===== config.mk =====
export PLATFORM = asap7
export DESIGN_NAME = dport_merge_arbiter
export DESIGN_NICKNAME = d
export VERILOG_FILES = /design/src/rtl/dport_pkg.sv /design/src/rtl/dport_fifo2w.sv /design/src/rtl/dport_merge_arbiter.sv
export SDC_FILE = /design/constraint.sdc
export NUM_CORES = 1
export LEC_CHECK = 0
export BUFFER_PORTS_ARGS = -buffer_cell BUFx2_ASAP7_75t_R
export CORE_UTILIZATION = 55
export CORNER = BC
export DETAILED_ROUTE_END_ITERATION = 16
export PLACE_DENSITY = 0.85
export SYNTH_ARGS = -nofsm -noshare
export SYNTH_HDL_FRONTEND = slang
export SYNTH_SLANG_ARGS = --single-unit
export TNS_END_PERCENT = 50

===== constraint.sdc =====
# times in ps, capacitances in fF
create_clock -name clk -period 280 [get_ports clk]
set_input_delay 42 -clock clk [delete_from_list [all_inputs] [get_ports clk]]
set_output_delay 42 -clock clk [all_outputs]
set_load 1 [all_outputs]

===== src/rtl/dport_pkg.sv =====
// Shared constants for the data-port merge arbiter.
package dport_pkg;
  localparam int DPORT_W     = 8;
  localparam int DPORT_DEPTH = 8;
  localparam int DPORT_CW    = $clog2(DPORT_DEPTH) + 1;
endpackage


===== src/rtl/dport_fifo2w.sv =====
// Two-write / one-read circular buffer. Within a cycle din1 is older than din2.
// Writes that do not fit are dropped youngest-first, and drop is raised.
module dport_fifo2w
  import dport_pkg::*;
#(
  parameter int WIDTH = DPORT_W,
  parameter int DEPTH = DPORT_DEPTH,
  localparam int PW   = $clog2(DEPTH),
  localparam int CW   = PW + 1
) (
  input  logic             clk,
  input  logic             rst,
  input  logic             wr1,
  input  logic [WIDTH-1:0] din1,
  input  logic             wr2,
  input  logic [WIDTH-1:0] din2,
  input  logic             rd,
  output logic             out_valid,
  output logic [WIDTH-1:0] out_data,
  output logic [CW-1:0]    count,
  output logic             drop
);

  logic [WIDTH-1:0] mem [DEPTH];
  logic [PW-1:0]    wptr;
  logic [PW-1:0]    rptr;
  logic [CW-1:0]    cnt;
  logic             pop;
  logic [CW-1:0]    free;
  logic [CW-1:0]    nreq;
  logic [1:0]       acc;

  // Accept logic: a same-cycle pop frees one slot for the incoming writes.
  always_comb begin
    pop  = (cnt != '0) & rd;
    free = CW'(DEPTH) - cnt + CW'(pop);
    nreq = CW'(wr1) + CW'(wr2);
    acc  = (nreq <= free) ? nreq[1:0] : free[1:0];
    drop = (nreq > free);
  end

  // Storage, pointers and occupancy. The first accepted byte goes to wptr and
  // is din1 when port 1 wrote, otherwise din2 took the single slot.
  always_ff @(posedge clk) begin
    if (rst) begin
      wptr <= '0;
      rptr <= '0;
      cnt  <= '0;
      for (int i = 0; i < DEPTH; i++) mem[i] <= '0;
    end else begin
      if (acc != 2'd0) mem[wptr] <= wr1 ? din1 : din2;
      if (acc == 2'd2) mem[wptr + PW'(1)] <= din2;
      wptr <= wptr + PW'(acc);
      rptr <= rptr + PW'(pop);
      cnt  <= cnt + CW'(acc) - CW'(pop);
    end
  end

  assign out_valid = (cnt != '0);
  assign out_data  = mem[rptr];
  assign count     = cnt;

endmodule


===== src/rtl/dport_merge_arbiter.sv =====
// Merges the two data-port write channels into one ordered byte stream, with
// core stall, sticky overflow and a done flag that waits for the buffer to drain.
module dport_merge_arbiter
  import dport_pkg::*;
#(
  parameter int WIDTH = DPORT_W,
  parameter int DEPTH = DPORT_DEPTH,
  localparam int CW   = $clog2(DEPTH) + 1
) (
  input  logic             clk,
  input  logic             rst,
  input  logic             wr1,
  input  logic [WIDTH-1:0] din1,
  input  logic             wr2,
  input  logic [WIDTH-1:0] din2,
  input  logic             sys_done,
  output logic             out_valid,
  output logic [WIDTH-1:0] out_data,
  input  logic             out_ready,
  output logic             stall,
  output logic [CW-1:0]    count,
  output logic             overflow,
  output logic             done
);

  logic drop;
  logic done_seen;

  dport_fifo2w #(
    .WIDTH (WIDTH),
    .DEPTH (DEPTH)
  ) u_fifo (
    .clk       (clk),
    .rst       (rst),
    .wr1       (wr1),
    .din1      (din1),
    .wr2       (wr2),
    .din2      (din2),
    .rd        (out_ready),
    .out_valid (out_valid),
    .out_data  (out_data),
    .count     (count),
    .drop      (drop)
  );

  // Sticky status: overflow on any dropped byte, done_seen once the core retires.
  always_ff @(posedge clk) begin
    if (rst) begin
      overflow  <= 1'b0;
      done_seen <= 1'b0;
    end else begin
      if (drop)     overflow  <= 1'b1;
      if (sys_done) done_seen <= 1'b1;
    end
  end

  // A dual write needs two slots, so stall while fewer than two are free.
  assign stall = ((CW'(DEPTH) - count) < CW'(2));
  assign done  = done_seen & (count == '0);

endmodule


==> impl_metrics.py, run 1 <==
metrics = {
    "outcome": {
        "status": "finished, final reports clean",
    },
    "critical_path": {
        "timing.critical_path.from_type": "flip-flop",
        "timing.reg2reg.setup_slack_ps": 26,
        "crit_required_ps": 238,
        "cp.arrival_ps": 230,
        "crit-reg2reg-launch": "u_fifo.count[1]",
        "endpoint_kind_of_the_worst_setup_timing_path": "output pin",
        "critical_path_peak_fanout": 42,
        "crit_type": "reg2out",
        "timing.reg2reg.worst_path_depth": 7,
        "rr_endpoint": "u_fifo.count[2]",
    },
    "detailed_routing": {
        "routed-via-count": 4776,
        "post-route-drc-count": 0,
        "antenna_violating_nets_post_route": 0,
        "wl_per_cell_um": 2.35,
        "postRouteWirelength_um": 1370,
        "via_per_inst": 8.18,
        "drt_iter0_drc": 156,
        "drt_pre_antenna_iters": 4,
    },
    "floorplanning": {
        "fp.coreArea_sq_um": 108,
        "die_height_um": 12.6,
        "num_rows": 38,
        "floorplan.initialDensity_pct": 56.8,
        "die_w_um": 12.6,
        "dieArea_sq_um": 158,
        "io-pin-count": 38,
    },
    "timing": {
        "worstMarginPinSlew_ps": 86.0,
        "finalClockSkew_ps": 4.70,
        "timing.max_slew.rel_slack_pct": 73.1,
        "rsz0062_at_grt": "false",
        "whs_ps": 5.63,
        "postLayoutSetupSlackWorst_ps": 8.19,
        "min_period_over_period_pct": 97.1,
        "maximum_frequency_from_static_timing_analysis_mhz": 3680,
        "hold_viol": 0,
        "maxSlewViolCount": 0,
        "totalNegativeSetupSlack_ps": 0,
        "final_setup_viols": 0,
        "min_cycle_time_layout_ps": 272,
    },
    "hold_path": {
        "worst_hold_path.endpoint": "done_seen",
        "timing.hold.worst_path_depth": 2,
        "hp-start": "sys_done",
        "class_of_the_tightest_hold_or_removal_check": "in2reg",
    },
    "synth": {
        "synth_comb_area_leader": "compound AO/OA/AOI/OAI gates",
        "synth-simple-area-share_pct": 15.7,
        "synth.distinct_cells": 33,
        "synth.yosys.warnings": 1,
        "ys_seq_elements": 76,
        "syn_area_per_cell_sq_um": 0.127,
        "post_synthesis_instance_area_sq_um": 61.4,
        "share_of_synthesized_area_occupied_by_flip_flops_and_latches_pct": 36.1,
        "synth_compound_gate_area_share_pct": 34.0,
        "synthXorXnorAreaFrac_pct": 1.59,
        "synthAdderAreaFrac_pct": 0.665,
        "mappedNetlistNets": 507,
        "netlist_instances": 483,
    },
    "grt": {
        "maximum_number_of_pins_on_one_net_before_global_route_repair": 43,
        "first_global_vias": 4332,
        "groute.usage.overall_pct": 10.4,
        "globalRouteOverflowTotal": 0,
        "grt_first_pass_wirelength_um": 2140,
    },
    "run": {
        "maxCapViolations": 0,
    },
    "cts": {
        "numClockSinks": 76,
        "cts_post_setup_buffers_inserted": 0,
        "cts_tree": "built",
        "cts_max_level": 3,
        "cts.reportedPaths.clkPinSlew_ps": 30,
        "clk_latency_ps": 49,
        "cts_made_buffers": 9,
        "cts-root-buf": "BUFx2",
        "cts_max_path_bufs": 2,
    },
    "place": {
        "place.detailed.hpwl_um": 963,
        "gpl.final_weighted_congestion": 0.579,
        "postPlaceCellArea_sq_um": 63.7,
        "post_place_worst_slack_ps": 21.0,
        "port_buffers": 37,
    },
    "cells_and_area": {
        "insertedDiodeCount": 0,
        "area_growth_pct": 6.18,
        "layout-drive-gt1-share_pct": 33.7,
        "finalNetCount": 528,
        "finalInstanceArea_sq_um": 65.2,
    },
    "power_and_ir_drop": {
        "power.density_cell_area_nw_per_um2": 21300,
        "static-leakage-power_nw": 42.7,
        "total_power_mw": 1.39,
        "worst_ir_drop_vdd_v": 0.00605,
    },
}
## report_power, final
group	internal (mW)	switching, mW
combinational	0.285	0.296
clock	0.0982	0.150
sequential	0.512	0.0470
## what timing repair did
| item | in CTS | in global routing |
|---|---|---|
| hold buffers | 0 | 0 |
| endpoints found under the setup margin | 8 | 8 |
| gates resized for setup | 2 | 2 |
## area by class of cell
type / count / area, sq um
Fill cell: 529 / 42.9
Inverter: 80 / 3.54
Clock buffer: 13 / 1.24
Timing Repair Buffer: 51 / 3.95
Sequential cell: 76 / 22.2
Multi-Input combinational cell: 286 / 31.9
Clock inverter: 2 / 0.190
Tap cell: 76 / 2.22
## stage by stage
stage,cells,utilization [%]
finish,584,60.3
detailed placement,569,58.9
floorplan,483,-
global route,584,60.3
CTS,584,60.3
global placement,569,58.9
## critical path, cell delays in order, from the launching register on
cell      delay (ps)
DFFHQNx1          40
BUFx5             29
NAND2x1           10
OA211x2           32
OR3x1             22
OA21x2            13
BUFx2             14
## cell usage in the layout (no fill, tap or decap), drive strengths merged
cell    instances
XOR2            2
OR5             1
INV            82
NOR3            3
AND4            9
DFFHQN         76
AND3            9
OA211          24
NOR2           15
OR2             3
OA21           13
AO221           1
AO21           58
BUF            64
AO32           32
AOI211          9
OR3            14
OAI21           3
AOI21           2
XNOR2           4
OR4             1
AND2           18
NAND2          31
AO222          32
FA              2
## logic make-up after synthesis
| group | Yosys count |
|---|---|
| adders and majority gates | 2 |
| xor gates and xnor gates | 6 |
| DFF | 76 |
| buffers and inverters | 121 |
| AOI/OAI and AO/OA | 174 |
| and+or+nand+nor | 104 |
## worst max path at each step
| stage | startpoint | end | slack [ps] | cells past startpoint |
|---|---|---|---|---|
| finish | u_fifo.rptr[0] | out_data[4] | 8 | 6 |
| global route | u_fifo.rptr[0] | out_data[7] | 3 | 6 |
| CTS | u_fifo.rptr[0] | out_data[7] | 0.9 | 6 |
| detailed placement | out_ready | u_fifo.count[2] | 21 | 9 |
| global placement | out_ready | u_fifo.count[2] | 25 | 9 |
| floorplan | u_fifo.count[3] | u_fifo.count[2] | 23 | 10 |
## cell usage after synthesis
library cell   n  area share, %
AO222x2       32            9.1
AND2x2        18            2.6
NAND2x1       30            4.3
NOR3x1         3           0.78
OR5x1          1           0.19
AND4x2         3           0.57
OR3x1         13            1.9
AOI211x1       9            2.6
OR2x2          3           0.43
FAx1           2           0.67
NAND2x2        1           0.24
DFFHQNx1      76             36
AO221x2        1           0.26
NOR2x1        15            2.1
OA211x2       24            4.6
AND4x1         6            1.0
AOI21x1        2           0.38
BUFx3         11            1.6
XNOR2x1        1           0.29
AO21x1        58            8.3
AO32x1        32            6.1
OR3x2          1           0.17
XNOR2x2        3           0.78
XOR2x2         2           0.52
AND3x1         9            1.3
INVx2          2           0.19
BUFx4f         2           0.38
BUFx6f         8            1.9
BUFx2         20            2.4
OA21x2        13            2.2
OAI21x1        3           0.57
OR4x2          1           0.19
INVx1         78            5.6
## state kept, by name, summed over array words and instances (netlist names)
register,count
u_fifo.mem,64
u_fifo.count,4
u_fifo.rptr,3
u_fifo.wptr,3
done_seen,1
overflow,1
## metal layers
layer | wire (um) | global-route usage, % | share of wire (%)
M2 | 436 | 23.5 | 32
M3 | 676 | 21.2 | 49
M4 | 217 | 3.33 | 16
M5 | 42 | 2.65 | 3.1
M6 | 0 | 0 | 0
M7 | 0 | 0 | 0
Note: power is estimated with default switching activity, not from simulation.
==> run 2: changes to the inputs <==
--- a/config.mk
+++ b/config.mk
@@ -5,11 +5,12 @@
 export SDC_FILE = /design/constraint.sdc
 export NUM_CORES = 1
 export LEC_CHECK = 0
+export ABC_AREA = 1
 export BUFFER_PORTS_ARGS = -buffer_cell BUFx2_ASAP7_75t_R
-export CORE_UTILIZATION = 55
+export CORE_UTILIZATION = 50
 export CORNER = BC
 export DETAILED_ROUTE_END_ITERATION = 16
-export PLACE_DENSITY = 0.85
+export PLACE_DENSITY = 0.79
 export SYNTH_ARGS = -nofsm -noshare
 export SYNTH_HDL_FRONTEND = slang
 export SYNTH_SLANG_ARGS = --single-unit
==> run 2 against run 1 <==
Against the previous run:
- combinational power rose by 19%
- utilization fell by 5.2 points
- hold slack improved by 2.2 ps
- largest power group unchanged
- die area rose by 15%
- fmax rose by 1.2%
- wire length rose by 1.4%
- synthesized cell count rose by 0.41%
- clock power rose by 8.1%
- total power rose by 12%
==> impl_metrics.py, run 2 <==
metrics = {
    "power_and_ir_drop": {
        "power_frac_clock_pct": 17.2,
        "total_power_mw": 1.56,
        "static-leakage-power_nw": 45.9,
        "switchingPower_mw": 0.630,
        "power.density_cell_area_nw_per_um2": 21900,
        "combinational_share_of_power_pct": 44.4,
        "worst_ir_drop_vdd_v": 0.00432,
        "p_seq_share_pct": 38.4,
        "cell_internal_pwr_mw": 0.932,
        "sw_frac_of_total_pct": 40.3,
    },
    "critical_path": {
        "crit_required_ps": 326,
        "cp.arrival_ps": 314,
        "cp.buffers_inverters": 1,
        "crit_type": "reg2reg",
        "timing.critical_path.mode_cell": "NAND2x2",
        "slowest_delay_ps": 62,
        "critical_path_peak_fanout": 8,
        "critical-path-top-delay-family": "simple AND/OR/NAND/NOR gates",
        "crit_chain": "AND2x2 -> NAND2x2 -> NAND2x2 -> NOR2x2 -> AOI21x1 -> NAND2x2 -> NAND3x2 -> BUFx6f -> NOR2x2 -> AOI22x1 -> OAI21x1",
        "endpoint_kind_of_the_worst_setup_timing_path": "flip-flop",
        "timing.critical_path.from_type": "flip-flop",
        "slowest_cell_on_crit_path": "DFFHQNx1",
    },
    "synth": {
        "async_flop_share_pct": 0,
        "synth.yosys.warnings": 1,
        "post_synthesis_instance_area_sq_um": 65.5,
        "synthMostInstantiatedCell": "AO21x1",
        "ys_seq_elements": 76,
        "share_of_synthesized_area_occupied_by_flip_flops_and_latches_pct": 33.8,
        "post-synth-top-area-fraction_pct": 33.8,
        "post_synth_most_frequent_cells": "89 x AO21x1, 79 x OAI21x1, 76 x DFFHQNx1",
        "synth.distinct_cells": 24,
        "top_reg_cell_synth": "DFFHQNx1",
        "netlist_instances": 485,
        "mappedNetlistNets": 509,
        "syn_area_per_cell_sq_um": 0.135,
        "synth_area_leaders": "DFFHQNx1 34%, AOI22x1 14%, OAI21x1 14%",
        "netlist.top_cell.by_area": "DFFHQNx1",
    },
    "detailed_routing": {
        "postRouteWirelength_um": 1390,
        "antenna_violating_nets_post_route": 0,
        "post-route-drc-count": 0,
        "routed-via-count": 4742,
        "wl_per_cell_um": 2.29,
        "drt_iter0_drc": 74,
        "m2_length_um": 494,
        "drt_pre_antenna_iters": 4,
        "dr_wl_m4_um": 156,
        "m3_wirelength_um": 701,
        "via_per_inst": 7.81,
    },
    "place": {
        "place.detailed.hpwl_um": 1030,
        "port_buffers": 37,
        "postPlaceCellArea_sq_um": 69.1,
        "gpl.final_weighted_congestion": 0.560,
        "dp_cells": 587,
    },
    "grt": {
        "groute.usage.overall_pct": 9.92,
        "globalRouteOverflowTotal": 0,
        "grt_first_pass_wirelength_um": 2230,
        "maximum_number_of_pins_on_one_net_before_global_route_repair": 35,
        "first_global_vias": 4391,
    },
    "timing": {
        "worstMarginPinSlew_ps": 97.1,
        "totalNegativeSetupSlack_ps": 0,
        "finalClockSkew_ps": 2.81,
        "maxSlewViolCount": 0,
        "min_period_over_period_pct": 95.9,
        "timing.max_slew.rel_slack_pct": 69.7,
        "maximum_frequency_from_static_timing_analysis_mhz": 3720,
        "min_cycle_time_layout_ps": 269,
        "hold_viol": 0,
        "final_setup_viols": 0,
        "rsz0062_at_grt": "false",
    },
    "cts": {
        "cts_max_path_bufs": 2,
        "clk_latency_ps": 48,
        "cts_repair_resize_count": 0,
        "cts-root-buf": "BUFx4",
        "cts_made_buffers": 9,
        "cts_max_level": 3,
        "cts_hold_buffers": 0,
        "cts_post_setup_buffers_inserted": 0,
        "cts.reportedPaths.clkPinSlew_ps": 17,
        "numClockSinks": 76,
        "cts_tree": "built",
    },
    "cells_and_area": {
        "finalNetCount": 543,
        "most-common-layout-cells": "89 x AO21x1, 79 x OAI21x1, 76 x DFFHQNx1",
        "area.sequential_sq_um": 22.2,
        "registers.top_by_ff_count": "u_fifo.mem",
        "layout_commonest_cell": "AO21x1",
        "layout-drive-gt1-share_pct": 24.7,
        "finalNonFillerCells": 607,
        "multi_input_combinational_cell_area_sq_um": 38.9,
        "largest_reg_flops": 64,
        "finalInstanceArea_sq_um": 71.2,
        "area_growth_pct": 8.63,
        "fill_cells": 684,
        "insertedDiodeCount": 0,
        "finish.utilization_pct": 55.1,
    },
    "hold_path": {
        "class_of_the_tightest_hold_or_removal_check": "in2reg",
    },
    "floorplanning": {
        "io-pin-count": 38,
        "floorplan.initialDensity_pct": 50.7,
        "die_height_um": 13.4,
        "dieArea_sq_um": 181,
        "num_rows": 42,
        "die_w_um": 13.4,
        "fp.coreArea_sq_um": 129,
    },
    "run": {
        "maxCapViolations": 0,
    },
    "outcome": {
        "status": "finished, final reports clean",
    },
}
==> run 2: cell count changes in the layout (fill, tap and decap cells not counted), moves of 9 or more <==
cell      previous run  this run
AOI211x1             9         0
OAI21x1              3        79
OA211x2             24         1
NOR2x2               0        27
AO222x2             32         0
AO32x1              32         0
AO21x1              58        89
INVx1               77        28
AOI22x1              0        64
NAND2x1             30        18
BUFx4                0         9
OR3x1               13         0
==> run 2: worst register-to-register path, stage delays in order (launching register included) <==
cell,delay [ps]
DFFHQNx1,62
AND2x2,24
NAND2x2,10
NAND2x2,14
NOR2x2,10
AOI21x1,22
NAND2x2,17
NAND3x2,25
BUFx6f,26
NOR2x2,24
AOI22x1,22
OAI21x1,11
==> run 2: through the flow <==
stage / hold slack [ps] / worst slack, ps
global placement: 34.1 / 12.1
detailed placement: 34.4 / 8.38
floorplan: 33.4 / 22.7
finish: 7.82 / 11.4
CTS: 6.37 / 8.55
global route: 5.31 / 1.75
==> run 2: final cells by class <==
type	count	area share (%)
clock inverters	3	0.348
multi-input cells	343	54.6
clock buffers	12	1.88
inverters	32	2.13
flip-flops and latches	76	31.1
repair buffers	57	6.49
well taps	84	3.44
==> run 2: kinds of logic after synthesis <==
logic type | count (synthesis) | synth area share (%)
AOI/OAI and AO/OA | 247 | 42.7
and+or+nand+nor | 94 | 15.9
DFF | 76 | 33.8
buffers and inverters | 66 | 6.90
adders and majority gates | 2 | 0.623
==> run 2: final timing paths <==
path	start	end	slack, ps	cells after the start
setup / recovery	u_fifo.count[2]	u_fifo.mem[1][6]	11	11
hold / removal	sys_done	done_seen	8	2
setup reg to reg	u_fifo.count[2]	u_fifo.mem[1][6]	11	11
hold reg to reg	u_fifo.mem[6][2]	u_fifo.mem[6][2]	34	1
==> run 2: power by group through the flow <==
stage                     Combinational, mW  Clock [mW]  Sequential, mW
after floorplan                       0.619           0           0.596
after global placement                0.680           0           0.615
after detailed placement              0.688           0           0.617
after CTS                             0.689       0.268           0.601
after global routing                  0.725       0.282           0.605
final                                 0.693       0.268           0.600
==> run 2: layer usage <==
metal | global-route usage, % | vias up | share of wire [%]
M7 | 0 | - | 0
M6 | 0 | 0 | 0
M5 | 2.92 | 0 | 2.7
M4 | 2.73 | 37 | 11
M3 | 19.9 | 316 | 50
M2 | 22.7 | 2608 | 35
M1 | - | 1781 | -
==> run 3: changes to the inputs <==
--- a/config.mk
+++ b/config.mk
@@ -9,6 +9,7 @@
 export BUFFER_PORTS_ARGS = -buffer_cell BUFx2_ASAP7_75t_R
 export CORE_UTILIZATION = 50
 export CORNER = BC
+export CTS_BUF_LIST = BUFx4_ASAP7_75t_R BUFx8_ASAP7_75t_R
 export DETAILED_ROUTE_END_ITERATION = 16
 export PLACE_DENSITY = 0.79
 export SYNTH_ARGS = -nofsm -noshare
==> run 3 against run 2 <==
Against the previous run:
- count of clock-buffer cells in the layout decreased by 1
- sequential power hardly changed
- wire length shrank 0.29%
- clock power shrank 4%
- combinational power barely moved
- clock skew about the same
- register-to-register slack is essentially flat
- cell count unchanged
- via count down 0.21%
- critical path type unchanged
- highest routed layer unchanged
==> impl_metrics.py, run 3 (synthesized netlist as in run 2, its figures left out) <==
metrics = {
    "power_and_ir_drop": {
        "switchingPower_mw": 0.630,
        "sw_frac_of_total_pct": 40.6,
        "power_frac_clock_pct": 16.6,
        "p_seq_share_pct": 38.7,
        "cell_internal_pwr_mw": 0.920,
        "combinational_share_of_power_pct": 44.7,
        "total_power_mw": 1.55,
        "worst_ir_drop_vdd_v": 0.00432,
        "static-leakage-power_nw": 45.8,
        "power.density_cell_area_nw_per_um2": 21800,
    },
    "place": {
        "gpl.final_weighted_congestion": 0.560,
        "place.detailed.hpwl_um": 1030,
        "post_place_worst_slack_ps": 8.38,
        "dp_cells": 587,
        "port_buffers": 37,
    },
    "grt": {
        "first_global_vias": 4386,
        "grt_first_pass_wirelength_um": 2230,
        "globalRouteOverflowTotal": 0,
        "groute.usage.overall_pct": 9.92,
        "maximum_number_of_pins_on_one_net_before_global_route_repair": 35,
    },
    "floorplanning": {
        "io-pin-count": 38,
        "dieArea_sq_um": 181,
        "floorplan.initialDensity_pct": 50.7,
        "die_height_um": 13.4,
        "die_w_um": 13.4,
        "num_rows": 42,
        "fp.coreArea_sq_um": 129,
    },
    "timing": {
        "maxSlewViolCount": 0,
        "final_setup_viols": 0,
        "totalNegativeSetupSlack_ps": 0,
        "hold_viol": 0,
        "finalClockSkew_ps": 2.83,
        "worstMarginPinSlew_ps": 97.5,
        "postLayoutSetupSlackWorst_ps": 11.5,
        "rsz0062_at_grt": "false",
        "min_period_over_period_pct": 95.9,
        "maximum_frequency_from_static_timing_analysis_mhz": 3720,
        "timing.max_slew.rel_slack_pct": 69.5,
        "min_cycle_time_layout_ps": 269,
    },
    "cts": {
        "cts_tree": "built",
        "cts_post_setup_buffers_inserted": 0,
        "cts.reportedPaths.clkPinSlew_ps": 17,
        "cts_max_level": 3,
        "cts-root-buf": "BUFx4",
        "cts_made_buffers": 9,
        "cts_hold_buffers": 0,
        "clk_latency_ps": 48,
        "cts_repair_resize_count": 0,
        "cts_max_path_bufs": 2,
        "numClockSinks": 76,
    },
    "hold_path": {
        "class_of_the_tightest_hold_or_removal_check": "in2reg",
        "hp-start": "sys_done",
        "timing.hold.worst_path_depth": 2,
        "worst_hold_path.endpoint": "done_seen",
    },
    "detailed_routing": {
        "drt_pre_antenna_iters": 4,
        "postRouteWirelength_um": 1390,
        "m3_wirelength_um": 705,
        "wl_per_cell_um": 2.29,
        "via_per_inst": 7.80,
        "dr_wl_m4_um": 152,
        "routed-via-count": 4732,
        "drt_iter0_drc": 78,
        "post-route-drc-count": 0,
        "antenna_violating_nets_post_route": 0,
        "m2_length_um": 493,
    },
    "cells_and_area": {
        "insertedDiodeCount": 0,
        "finalNonFillerCells": 607,
        "layout_commonest_cell": "AO21x1",
        "area_growth_pct": 8.50,
        "fill_cells": 685,
        "registers.top_by_ff_count": "u_fifo.mem",
        "most-common-layout-cells": "89 x AO21x1, 79 x OAI21x1, 76 x DFFHQNx1",
        "layout-drive-gt1-share_pct": 24.7,
        "finish.utilization_pct": 55.0,
        "finalNetCount": 543,
        "largest_reg_flops": 64,
    },
    "critical_path": {
        "crit_type": "reg2reg",
        "critical_path_peak_fanout": 8,
        "launching_instance_or_port_of_the_critical_path": "u_fifo.count[2]",
        "crit-reg2reg-launch": "u_fifo.count[2]",
        "timing.reg2reg.worst_path_depth": 11,
        "cp.arrival_ps": 314,
        "rr_endpoint": "u_fifo.mem[1][6]",
        "timing.reg2reg.setup_slack_ps": 11,
        "crit_required_ps": 325,
        "endpoint_kind_of_the_worst_setup_timing_path": "flip-flop",
        "timing.critical_path.from_type": "flip-flop",
    },
    "run": {
        "maxCapViolations": 0,
    },
    "outcome": {
        "status": "finished, final reports clean",
    },
}
## run 3: cell types whose count changed in the layout (fill, tap and decap cells not counted), sizes merged
cell / previous run / this run
BUF: 69 / 68
INV: 35 / 36
## run 3: worst max path at each step
stage	endpoint	slack (ps)
2_1_floorplan	u_fifo.mem[2][0]	23
3_3_place_gp	u_fifo.mem[3][0]	12
3_5_place_dp	u_fifo.mem[3][1]	8
4_1_cts	u_fifo.mem[3][1]	8
5_1_grt	u_fifo.mem[0][0]	2
6_report	u_fifo.mem[1][6]	11
## run 3: layer usage
metal | share of wire, % | track usage (%) | vias to the layer above
M5 | 2.6 | 2.92 | 0
M6 | 0 | 0 | 0
M1 | - | - | 1781
M3 | 51 | 19.9 | 312
M2 | 36 | 22.7 | 2606
M4 | 11 | 2.73 | 33
M7 | 0 | 0 | -
## run 3: cell type report
type                            count  area (sq um)  area share, %
Clock buffer                       11          1.20           1.68
Sequential cell                    76          22.2           31.2
Inverter                           32          1.52           2.13
Clock inverter                      4         0.306          0.431
Multi-Input combinational cell    343          38.9           54.6
Timing Repair Buffer               57          4.62           6.50
Tap cell                           84          2.45           3.44
## run 3: worst max-delay path: stages, from the launching register on
cell and delay, ps:
DFFHQNx1 62, AND2x2 23, NAND2x2 10, NAND2x2 13, NOR2x2 10, AOI21x1 22, NAND2x2 16, NAND3x2 24
BUFx6f 24, NOR2x2 22, AOI22x1 20, OAI21x1 11
## run 3: power groups by stage
stage	logic (mW)	clock network, mW	registers [mW]
2_1_floorplan	0.619	0	0.596
3_3_place_gp	0.680	0	0.615
3_5_place_dp	0.688	0	0.617
4_1_cts	0.689	0.256	0.601
5_1_grt	0.725	0.269	0.605
6_report	0.693	0.257	0.600
## run 3: per-stage QoR
step | hold slack [ps] | area, sq um
final | 7.87 | 71.1
after global routing | 5.31 | 71.1
after CTS | 6.37 | 70.6
after detailed placement | 34.4 | 69.1
after global placement | 34.1 | 69.1
after floorplan | 33.4 | 65.5
